==> src/rtl/axi_lite_wr_arbiter.sv <==
// Round-robin AXI4-Lite write-channel arbiter: a single master owns the slave
// from AW/W issue until its B handshake completes, so writes never interleave.
module axi_lite_wr_arbiter #(
   parameter int  N_MASTERS = 2,
   parameter int  ADDR_W    = 32,
   parameter int  DATA_W    = 32,
   localparam int STRB_W    = DATA_W / 8,
   localparam int IDX_W     = $clog2(N_MASTERS)
) (
   input  logic                          clk,
   input  logic                          rst_n,
   input  logic [N_MASTERS-1:0]          m_awvalid,
   output logic [N_MASTERS-1:0]          m_awready,
   input  logic [N_MASTERS*ADDR_W-1:0]   m_awaddr,
   input  logic [N_MASTERS*3-1:0]        m_awprot,
   input  logic [N_MASTERS-1:0]          m_wvalid,
   output logic [N_MASTERS-1:0]          m_wready,
   input  logic [N_MASTERS*DATA_W-1:0]   m_wdata,
   input  logic [N_MASTERS*STRB_W-1:0]   m_wstrb,
   output logic [N_MASTERS-1:0]          m_bvalid,
   input  logic [N_MASTERS-1:0]          m_bready,
   output logic [N_MASTERS*2-1:0]        m_bresp,
   output logic                          s_awvalid,
   input  logic                          s_awready,
   output logic [ADDR_W-1:0]             s_awaddr,
   output logic [2:0]                    s_awprot,
   output logic                          s_wvalid,
   input  logic                          s_wready,
   output logic [DATA_W-1:0]             s_wdata,
   output logic [STRB_W-1:0]             s_wstrb,
   input  logic                          s_bvalid,
   output logic                          s_bready,
   input  logic [1:0]                    s_bresp,
   output logic                          grant_valid,
   output logic [IDX_W-1:0]              grant_idx
);

   localparam logic [1:0] ST_IDLE = 2'd0;
   localparam logic [1:0] ST_XFER = 2'd1;
   localparam logic [1:0] ST_RESP = 2'd2;

   logic [1:0]           state_q, state_d;
   logic [IDX_W-1:0]     grant_idx_q, grant_idx_d;
   logic [IDX_W-1:0]     prio_ptr_q, prio_ptr_d;
   logic                 aw_done_q, aw_done_d;
   logic                 w_done_q, w_done_d;

   logic [N_MASTERS-1:0] req;
   logic                 pick_found;
   logic [IDX_W-1:0]     pick_idx;
   logic [IDX_W-1:0]     next_ptr;
   logic                 aw_hs, w_hs, b_hs;

   assign req = m_awvalid | m_wvalid;

   // Rotating search: the first requester at or after prio_ptr wins.
   always_comb begin : rr_pick
      int cand;
      cand       = 0;
      pick_found = 1'b0;
      pick_idx   = '0;
      for (int k = 0; k < N_MASTERS; k++) begin
         cand = int'(prio_ptr_q) + k;
         if (cand >= N_MASTERS) cand = cand - N_MASTERS;
         if (!pick_found && req[cand]) begin
            pick_found = 1'b1;
            pick_idx   = IDX_W'(cand);
         end
      end
   end

   // The master just served drops to lowest priority.
   assign next_ptr = (grant_idx_q == IDX_W'(N_MASTERS - 1)) ? '0 : grant_idx_q + 1'b1;

   assign aw_hs = s_awvalid & s_awready;
   assign w_hs  = s_wvalid & s_wready;
   assign b_hs  = s_bvalid & s_bready;

   always_comb begin
      // NOTE: every signal gets a default before the case so no path leaves it unassigned, which would infer a latch.
      state_d     = state_q;
      grant_idx_d = grant_idx_q;
      prio_ptr_d  = prio_ptr_q;
      aw_done_d   = aw_done_q;
      w_done_d    = w_done_q;
      case (state_q)
         ST_IDLE: begin
            if (pick_found) begin
               grant_idx_d = pick_idx;
               aw_done_d   = 1'b0;
               w_done_d    = 1'b0;
               state_d     = ST_XFER;
            end
         end
         ST_XFER: begin
            aw_done_d = aw_done_q | aw_hs;
            w_done_d  = w_done_q | w_hs;
            if (aw_done_d && w_done_d) state_d = ST_RESP;
         end
         ST_RESP: begin
            if (b_hs) begin
               prio_ptr_d  = next_ptr;
               grant_idx_d = '0;
               state_d     = ST_IDLE;
            end
         end
         default: begin
            grant_idx_d = '0;
            state_d     = ST_IDLE;
         end
      endcase
   end

   assign grant_valid = (state_q != ST_IDLE);
   assign grant_idx   = grant_idx_q;

   // Only the granted master is connected; everyone else sees idle handshakes.
   always_comb begin
      s_awvalid = 1'b0;
      s_awaddr  = '0;
      s_awprot  = '0;
      s_wvalid  = 1'b0;
      s_wdata   = '0;
      s_wstrb   = '0;
      s_bready  = 1'b0;
      m_awready = '0;
      m_wready  = '0;
      m_bvalid  = '0;
      m_bresp   = '0;
      for (int i = 0; i < N_MASTERS; i++) begin
         if (grant_valid && grant_idx_q == IDX_W'(i)) begin
            s_awaddr = m_awaddr[i*ADDR_W +: ADDR_W];
            s_awprot = m_awprot[i*3 +: 3];
            s_wdata  = m_wdata[i*DATA_W +: DATA_W];
            s_wstrb  = m_wstrb[i*STRB_W +: STRB_W];
            if (state_q == ST_XFER) begin
               s_awvalid    = m_awvalid[i] & ~aw_done_q;
               s_wvalid     = m_wvalid[i] & ~w_done_q;
               m_awready[i] = s_awready & ~aw_done_q;
               m_wready[i]  = s_wready & ~w_done_q;
            end
            if (state_q == ST_RESP) begin
               m_bvalid[i]       = s_bvalid;
               m_bresp[i*2 +: 2] = s_bresp;
               s_bready          = m_bready[i];
            end
         end
      end
   end

   // NOTE: non-blocking assignments so every flop samples pre-edge values regardless of statement order.
   always_ff @(posedge clk or negedge rst_n) begin
      if (!rst_n) begin
         state_q     <= ST_IDLE;
         grant_idx_q <= '0;
         prio_ptr_q  <= '0;
         aw_done_q   <= 1'b0;
         w_done_q    <= 1'b0;
      end else begin
         state_q     <= state_d;
         grant_idx_q <= grant_idx_d;
         prio_ptr_q  <= prio_ptr_d;
         aw_done_q   <= aw_done_d;
         w_done_q    <= w_done_d;
      end
   end

endmodule

==> config.mk <==
export PLATFORM = asap7
export DESIGN_NAME = axi_lite_wr_arbiter
export DESIGN_NICKNAME = d
export VERILOG_FILES = /design/src/rtl/axi_lite_wr_arbiter.sv
export SDC_FILE = /design/constraint.sdc
export NUM_CORES = 1
export LEC_CHECK = 0
export ABC_CLOCK_PERIOD_IN_PS = 445
export BUFFER_PORTS_ARGS = -buffer_cell BUFx4_ASAP7_75t_R
export CELL_PAD_IN_SITES_DETAIL_PLACEMENT = 0
export CELL_PAD_IN_SITES_GLOBAL_PLACEMENT = 1
export CORE_MARGIN = 1
export CORE_UTILIZATION = 25
export CORNER = TC
export CTS_BUF_LIST = BUFx8_ASAP7_75t_R
export CTS_CLUSTER_SIZE = 24
export DETAILED_ROUTE_END_ITERATION = 8
export PLACE_DENSITY_LB_ADDON = 0.1
export SETUP_SLACK_MARGIN = 40.0
export SYNTH_ARGS = -nofsm -noshare
export SYNTH_HDL_FRONTEND = slang
export SYNTH_SLANG_ARGS = --single-unit
export TNS_END_PERCENT = 50
==> constraint.sdc <==
# times in ps, capacitances in fF
create_clock -name clk -period 445 [get_ports clk]
set_input_delay 22.25 -clock clk [delete_from_list [all_inputs] [get_ports clk]]
set_output_delay 22.25 -clock clk [all_outputs]
set_load 1 [all_outputs]
==> flow_summary.json, run 1 <==
{
  "synthToLayoutAreaGrowth_pct": 95.6,
  "length_in_cells_of_the_worst_reg_to_reg_path": 6,
  "worstPathCellList": "BUFx3 > AND2x2 > AO21x1 > AND2x2 > BUFx4",
  "io-pin-count": 241,
  "holdWs_ps": 13.1,
  "setup_tns_ps": 0,
  "worst_r2r_endpoint": "grant_idx",
  "ys_seq_area_share_pct": 8.35,
  "initial_cell_density_of_the_core_pct": 25.6,
  "dr.pass1.iters": 3,
  "cts_buffers": 3,
  "clk-insertion-delay-late_ps": 41,
  "grt_start_max_net_pins": 80,
  "finalSetupViolCount": 0,
  "cts_max_path_buffers": 2,
  "slew-limit-headroom_pct": 38.1,
  "route.vias.total": 3339,
  "globalRoute.totalOverflow": 0,
  "fin_crit_ps": 359,
  "grt_pass1_wl_mm": 1.63,
  "antenna-diode-count": 0,
  "cp-end-kind": "output port",
  "fillCellCount": 587,
  "cts-hold-fix-buffers": 2,
  "path_clk_slew_ps": 10,
  "achievable-frequency_mhz": 2790,
  "synth_area_leaders": "AND2x2 (48%), AO21x1 (24%), DFFASRHQNx1 (8.4%)",
  "drc_errors": 0,
  "synth.avg_cell_area_sq_um": 0.0930,
  "cp-start-kind": "flop",
  "synth.largest_area_cell": "AND2x2",
  "hpwlAfterDp_microns": 897,
  "die_width_microns": 12.4,
  "startpoint": "grant_idx",
  "tightest_slew_ps": 198,
  "ys_ff_latch": 6,
  "crit_path_frequent_cell": "AND2x2",
  "synthDistinctLibCells": 23,
  "die_area_sq_um": 155,
  "cts_resized": 0,
  "number_of_h_tree_levels": 1,
  "critPathArrivalTime_ps": 337,
  "drt-wirelength-per-cell_microns": 1.80,
  "hold_violations": 0,
  "core_sq_um": 106,
  "synth_top_area_share_pct": 47.5,
  "via_per_inst": 5.58,
  "critical-path-max-stage-delay_ps": 66,
  "cts_setup_buffers": 0,
  "critical_path_peak_fanout": 79,
  "final_antenna_net_count": 0,
  "total_wire_length_mm": 1.08,
  "tritoncts_clock_tree": "built",
  "final_net_count": 679,
  "required_ps": 423,
  "final_max_slew_viol_count": 0,
  "drv.max_cap_violation_count": 0,
  "min_path_type": "in2async",
  "crit-reg2reg-launch": "grant_idx",
  "total_leakage_power_nw": 54.2,
  "grt_pass1_vias": 3478,
  "postSynthCellCount": 293,
  "layout_worst_path_cycle_share_pct": 80.7,
  "port_buffers": 240,
  "placement.setup.worst_slack_ps": 130,
  "globalRouteTotalUtil_pct": 8.05,
  "setup_ws_ps": 86.0,
  "pwr_density_cell_nw_per_um2": 12800,
  "finClkSkew_ps": 0.824,
  "dr.first_iter.drc_count": 63,
  "ir_worst_vdd_uv": 3910,
  "run_status": "finished, final reports clean",
  "rsz0062_at_grt": "no",
  "root_cell_of_the_clock_tree": "BUFx8",
  "place.gp.congestion": 0.576,
  "syn_warnings": 1,
  "power_w": 0.000679,
  "syn-cell-area_sq_um": 27.2,
  "setup.reg_to_reg.worst_slack_ps": 109,
  "row_count": 38,
  "fp.dieH_microns": 12.4,
  "crit_slowest_cell": "DFFASRHQNx1",
  "clock_sinks": 6,
  "final_layout_size_suffix_gt1_share_pct": 77.4,
  "critical_path_type": "reg2out"
}
## cells in the mapped netlist
| cell type | instances |
|---|---|
| INVx3 | 1 |
| AO32x1 | 1 |
| DFFASRHQNx1 | 6 |
| OA21x2 | 2 |
| AOI21x1 | 3 |
| BUFx2 | 17 |
| BUFx3 | 6 |
| OR3x1 | 2 |
| OR2x2 | 1 |
| AND2x2 | 148 |
| AO21x1 | 75 |
| AO22x2 | 1 |
| AND3x1 | 13 |
| INVx1 | 6 |
| NOR2x1 | 2 |
| AO221x1 | 1 |
| AND3x2 | 1 |
| BUFx6f | 1 |
| TIEHIx1 | 1 |
| NAND2x1 | 2 |
| OAI21x1 | 1 |
| AND4x1 | 1 |
| AO32x2 | 1 |
## cell families after synthesis
| family | share of synthesized area (%) |
|---|---|
| buffers and inverters | 8.24 |
| flip-flops | 8.35 |
| other | 0.161 |
| AND/OR/NAND/NOR | 54.7 |
| AO/OA/AOI/OAI | 28.5 |
## area by class of cell
type / instances / area, sq um / area share, %
timing repair buffer: 245 / 25.0 / 46.9
multi-input combinational: 255 / 22.7 / 42.6
sequential: 6 / 2.27 / 4.27
tap: 76 / 2.22 / 4.16
clock buffer: 3 / 0.525 / 0.985
inverter: 7 / 0.350 / 0.657
tie: 6 / 0.262 / 0.493
## worst max-delay path by stage
stage / endpoint / slack [ps] / cells after the start
after floorplan: s_awaddr[22] / 229 / 4
after global placement: grant_idx / 130 / 6
after detailed placement: grant_idx / 130 / 6
after CTS: s_awprot[0] / 98 / 5
after global routing: s_awprot[0] / 78 / 5
final: s_bready / 86 / 5
## layer usage
metal / up-vias / wire, microns / track usage (%)
M3: 288 / 385 / 13.2
M6: 0 / 0 / 0
M4: 120 / 190 / 5.55
M2: 1522 / 363 / 16.2
M7: - / 0 / 0
M5: 0 / 141 / 5.33
M1: 1409 / - / -
## layout by cell type, fill, tap and decap left out, types with 3 or more instances in the layout
master	n
AND2x2	148
AND3x1	13
AO21x1	75
AOI21x1	3
BUFx4	240
BUFx8	3
DFFASRHQNx1	6
INVx1	5
TIEHIx1	6
## stage by stage
stage,cell area [sq um],cells,util [%]
after floorplan,27.5,298,-
after CTS,53.3,598,50.1
final,53.3,598,50.1
after global placement,52.6,593,49.4
after detailed placement,52.6,593,49.4
after global routing,53.3,598,50.1
## sequential cells by signal, indices dropped and copies added, names as in the netlist
signal,cells
grant_idx,1
prio_ptr_q,1
state_q,2
aw_done_q,1
w_done_q,1
## critical path, delay by kind of cell, from the launching register on
family,cells,cell delay (ps)
and+or+nand+nor,2,77
buffers and inverters,2,89
DFF,1,66
AOI/OAI and AO/OA,1,27
## power by group
group,internal [W],total (W),switching (W)
clock network,0.0000227,0.0000292,0.00000650
logic,0.000396,0.000618,0.000222
registers,0.0000249,0.0000320,0.00000711
total,0.000444,0.000679,0.000236
No activity file was read; power rests on OpenSTA's default activity.
==> run 2: changes to the inputs <==
- ABC_AREA: not set -> 1
- ABC_CLOCK_PERIOD_IN_PS: 445 -> 320
- CORE_UTILIZATION: 25 -> 18
- clock period: 445 -> 320 ps (I/O delays scaled with it)
==> run 2 against run 1 <==
Final cell count shrank 21%. Routed wire length is 3.9% higher. Global-route usage grew 0.32 points. Setup slack worse by 63 ps. Register-to-register slack got worse by 32 ps. Largest power group unchanged.
==> flow_summary.json, run 2 <==
{
  "clock_sinks": 6,
  "ir_worst_vdd_uv": 5340,
  "clk-insertion-delay-late_ps": 41,
  "io-pin-count": 241,
  "finClkSkew_ps": 0.538,
  "drc_errors": 0,
  "ys_ff_latch": 6,
  "root_cell_of_the_clock_tree": "BUFx8",
  "synth_area_leaders": "AO22x2 (50%), DFFASRHQNx1 (11%), NOR2x1 (4.8%)",
  "dr.first_iter.drc_count": 39,
  "ys.flop_type": "DFFASRHQNx1",
  "setup_tns_ps": 0,
  "critical-path-max-stage-delay_ps": 53,
  "die_width_microns": 12.6,
  "run_status": "finished, final reports clean",
  "globalRouteTotalUtil_pct": 8.37,
  "finalSetupViolCount": 0,
  "via_per_inst": 6.04,
  "dr.pass1.iters": 3,
  "yosysMostFrequentCell": "AO22x2",
  "syn_warnings": 1,
  "row_count": 38,
  "postSynthCellCount": 154,
  "fillCellCount": 575,
  "synth_top_area_share_pct": 50.2,
  "fin_crit_ps": 297,
  "crit_buf_inv": 3,
  "multi_input_comb_area_sq_um": 15.9,
  "slew-limit-headroom_pct": 65.0,
  "grt_pass1_wl_mm": 1.68,
  "final-seq-area_sq_um": 2.27,
  "final_net_count": 551,
  "achievable-frequency_mhz": 3370,
  "synth-async-reset-ratio_pct": 100,
  "critPathArrivalTime_ps": 281,
  "total_wire_length_mm": 1.12,
  "number_of_h_tree_levels": 1,
  "critical_path_peak_fanout": 73,
  "hpwlAfterDp_microns": 970,
  "synthToLayoutAreaGrowth_pct": 134,
  "path_clk_slew_ps": 9,
  "number_of_flip_flops_under_the_largest_register_name": 2,
  "length_in_cells_of_the_worst_reg_to_reg_path": 7,
  "cts_buffers": 3,
  "total_leakage_power_nw": 45.9,
  "final_layout_size_suffix_gt1_share_pct": 85.8,
  "crit-reg2reg-launch": "grant_idx",
  "antenna-diode-count": 0,
  "final_antenna_net_count": 0,
  "leading_cell_type_in_the_layout_fill_and_taps_excluded": "BUFx4",
  "pwr_density_cell_nw_per_um2": 18100,
  "fp.dieH_microns": 12.6,
  "syn-cell-area_sq_um": 20.0,
  "synth.avg_cell_area_sq_um": 0.130,
  "post_synth_most_frequent_cells": "AO22x2 (69), NOR2x1 (11), BUFx2 (8), BUFx3 (8), INVx1 (8)",
  "port_buffers": 240,
  "place.gp.congestion": 0.545,
  "worst_r2r_endpoint": "grant_idx",
  "worstPathCellList": "BUFx3 > AOI21x1 > BUFx12 > AO22x2 > BUFx4",
  "initial_cell_density_of_the_core_pct": 18.7,
  "required_ps": 304,
  "rsz0062_at_grt": "yes",
  "synthDistinctLibCells": 29,
  "ys_seq_area_share_pct": 11.3,
  "grt_pass1_vias": 2763,
  "die_area_sq_um": 158,
  "tightest_slew_ps": 112,
  "path_delay_family": "buffers and inverters",
  "grt_start_max_net_pins": 74,
  "route.vias.total": 2839,
  "cp-start-kind": "flop",
  "setup.reg_to_reg.worst_slack_ps": 77,
  "drt-wirelength-per-cell_microns": 2.39,
  "tritoncts_clock_tree": "built",
  "layout_worst_path_cycle_share_pct": 92.7,
  "most-common-layout-cells": "BUFx4 (240), AO22x2 (69), NOR2x1 (11), INVx1 (8)",
  "registers.top_by_ff_count": "state_q",
  "synth.largest_area_cell": "AO22x2",
  "cp-end-kind": "output port",
  "critical_path_type": "reg2out",
  "power_w": 0.000851,
  "drv.max_cap_violation_count": 0,
  "core_sq_um": 107,
  "crit_slowest_cell": "DFFASRHQNx1",
  "globalRoute.totalOverflow": 0,
  "cts_max_path_buffers": 2,
  "hold_violations": 0,
  "min_path_type": "in2async",
  "final_max_slew_viol_count": 0
}
run 2: cell count changes in the layout (fill, tap and decap cells not counted), moves of 3 or more:
cell | previous run | this run
AND2x2 | 148 | 3
AO21x1 | 75 | 1
AO22x2 | 1 | 69
NOR2x1 | 2 | 11
AND3x1 | 13 | 5
NAND2x2 | 0 | 4
BUFx3 | 2 | 5
INVx1 | 5 | 8
run 2: logic make-up after synthesis:
family,count (synthesis),share of synthesized area (%)
other cells,1,0.218
flops,6,11.3
compound gates,85,60.0
simple gates,35,18.4
buf+inv,27,10.0
run 2: timing repair:
action,CTS,global route
pin swaps,1,5
hold buffers,2,0
endpoints found under the setup margin,74,69
gates cloned,1,0
setup buffers,2,1
hold endpoints to repair,6,0
resized for setup,2,2
run 2: worst min-delay path, cell delays in order:
cell   delay [ps]
BUFx2          13
BUFx4          21
BUFx2          25
run 2: layout make-up:
class	instances	area share (%)
inverter	10	0.994
tap	76	4.72
timing repair buffer	248	53.9
tie	6	0.559
clock buffer	3	1.12
multi-input combinational	121	33.9
sequential	6	4.84
run 2: metal layers:
| layer | vias to the layer above | global-route usage (%) | routed length (microns) |
|---|---|---|---|
| M7 | - | 0 | 0 |
| M6 | 0 | 0 | 0 |
| M5 | 0 | 5.37 | 135 |
| M4 | 146 | 5.30 | 161 |
| M3 | 265 | 15.1 | 464 |
| M2 | 1344 | 15.8 | 360 |
| M1 | 1084 | - | - |
run 2: stage by stage:
step	area [sq um]	hold WS, ps	setup WS, ps	util, %	cells
floorplan	20.3	-5.16	86.7	-	159
global placement	45.8	16.5	61.1	42.6	461
detailed placement	45.8	16.7	59.1	42.6	461
CTS	46.8	8.19	40.7	43.5	469
global route	46.9	9.87	38.4	43.7	470
finish	46.9	7.70	23.3	43.7	470
run 2: power breakdown:
group           total, W  switching (W)  internal (W)
clock network  0.0000401     0.00000856     0.0000315
logic           0.000768       0.000298      0.000469
registers      0.0000432     0.00000920     0.0000340
total           0.000851       0.000316      0.000535
run 2: how the worst max path moves through the flow:
stage,start,endpoint,cells after the start
after floorplan,state_q[0],grant_idx,7
after global placement,grant_idx,m_wready[1],4
after detailed placement,grant_idx,s_wdata[7],4
after CTS,grant_idx,m_wready[1],4
after global routing,state_q[0],s_wdata[7],5
final,state_q[0],s_wdata[30],5
==> run 3: changes to the inputs <==
- ABC_AREA: 1 -> not set
- CORE_UTILIZATION: 18 -> 21
==> run 3 against run 2 <==
Sequential power decreased by 2%. Via count increased by 25%. Maximum frequency increased by 7.2%. Core utilization increased by 1.6 points. Final area increased by 21%. Clock power about the same. Non-clock buffer count increased by 17. Final cell count increased by 33%.
==> flow_summary.json, run 3 (synthesis gave the netlist of run 1 again) <==
{
  "io-pin-count": 241,
  "finalSetupViolCount": 0,
  "drv.max_cap_violation_count": 0,
  "cp-start-kind": "flop",
  "route.vias.total": 3545,
  "antenna-diode-count": 0,
  "tritoncts_clock_tree": "built",
  "cp-end-kind": "output port",
  "grt_pass1_wl_mm": 1.79,
  "final_antenna_net_count": 0,
  "rsz0062_at_grt": "yes",
  "fp.dieH_microns": 13.4,
  "leading_cell_type_in_the_layout_fill_and_taps_excluded": "BUFx4",
  "setup_tns_ps": 0,
  "cts_max_path_buffers": 2,
  "die_width_microns": 13.4,
  "postLayoutCellArea_sq_um": 56.8,
  "stdcell_count": 625,
  "core_sq_um": 126,
  "cts_buffers": 3,
  "grt_start_max_net_pins": 39,
  "place.gp.congestion": 0.571,
  "critical_path_peak_fanout": 6,
  "clk-insertion-delay-late_ps": 41,
  "final_net_count": 700,
  "post-route-util_pct": 45.2,
  "drt-wirelength-per-cell_microns": 1.98,
  "globalRoute.totalOverflow": 0,
  "final_max_slew_viol_count": 0,
  "fin_crit_ps": 277,
  "placement.setup.worst_slack_ps": 57.2,
  "dr.pass1.iters": 2,
  "final_layout_size_suffix_gt1_share_pct": 78.3,
  "numPlacedInstances": 602,
  "synthToLayoutAreaGrowth_pct": 109,
  "detailed_place.area_sq_um": 53.1,
  "drc_errors": 0,
  "achievable-frequency_mhz": 3610,
  "globalRouteTotalUtil_pct": 7.82,
  "total_wire_length_mm": 1.24,
  "port_buffers": 240,
  "hpwlAfterDp_microns": 965,
  "tightest_slew_ps": 65.3,
  "number_of_h_tree_levels": 1,
  "number_of_flip_flops_under_the_largest_register_name": 2,
  "registers.top_by_ff_count": "state_q",
  "slew-limit-headroom_pct": 79.6,
  "pwr_density_cell_nw_per_um2": 18800,
  "run_status": "finished, final reports clean",
  "min_path_type": "in2async",
  "clock_sinks": 6,
  "grt_pass1_vias": 3529,
  "most-common-layout-cells": "BUFx4 (239), AND2x2 (147), AO21x1 (75), AND3x1 (13), BUFx3 (8)",
  "critical_path_type": "reg2out",
  "required_ps": 304,
  "hold_violations": 0,
  "initial_cell_density_of_the_core_pct": 21.7,
  "root_cell_of_the_clock_tree": "BUFx8",
  "critPathArrivalTime_ps": 261,
  "row_count": 41,
  "layout_worst_path_cycle_share_pct": 86.5,
  "die_area_sq_um": 179,
  "setup_ws_ps": 43.2,
  "path_clk_slew_ps": 10,
  "ir_worst_vdd_uv": 3580,
  "finClkSkew_ps": 0.911,
  "total_leakage_power_nw": 59.1,
  "via_per_inst": 5.67,
  "dr.first_iter.drc_count": 52
}
## run 3: cell type report
type | instances | area [sq um]
fill | 736 | 68.7
timing repair inverter | 1 | 0.0583
inverter | 7 | 0.365
sequential | 6 | 2.27
clock buffer | 3 | 0.525
tap | 82 | 2.39
tie | 6 | 0.262
timing repair buffer | 265 | 28.2
multi-input combinational | 255 | 22.7
## run 3: timing repair
item,4_1_cts,5_1_grt
resized for setup,10,20
gates cloned,3,5
hold buffers,2,0
setup buffers,8,2
hold endpoints to repair,6,0
setup endpoints to repair,72,70
## run 3: where the power goes
group          switching, W  internal, W  total [W]
sequential       0.00000777    0.0000346  0.0000424
clock            0.00000878    0.0000315  0.0000403
combinational      0.000347     0.000638   0.000985
total              0.000363     0.000704    0.00107
## run 3: worst max-delay path: stages (launching register included)
cell and delay, ps:
DFFASRHQNx1 59, BUFx3 27, BUFx12f 21, BUFx12f 19, AND2x2 19, AO21x1 26, AND3x2 22, BUFx4 26
## run 3: path summary, 6_finish.rpt
| path | startpoint | end | slack [ps] | cells after the start |
|---|---|---|---|---|
| max in group asynchronous | rst_n | prio_ptr_q | 299 | 3 |
| min | rst_n | aw_done_q | 7 | 3 |
| min reg2reg | prio_ptr_q | prio_ptr_q | 61 | 1 |
| min in group clk | s_wready | w_done_q | 8 | 2 |
| max reg2reg | grant_idx | state_q[0] | 53 | 9 |
| max | grant_idx | s_wvalid | 43 | 7 |
## run 3: per-stage QoR
| step | hold WS [ps] | total power, W |
|---|---|---|
| after floorplan | -5.16 | 0.000595 |
| after global placement | 16.4 | 0.000929 |
| after detailed placement | 16.4 | 0.000929 |
| after CTS | 7.49 | 0.00102 |
| after global routing | 8.24 | 0.00112 |
| final | 7.34 | 0.00107 |
## run 3: layer usage
layer | part of all wire [%] | wire, microns | GRT usage [%]
M2 | 35 | 428 | 15.4
M5 | 13 | 157 | 5.78
M3 | 38 | 467 | 12.9
M4 | 15 | 186 | 5.08
M7 | 0 | 0 | 0
M6 | 0 | 0 | 0
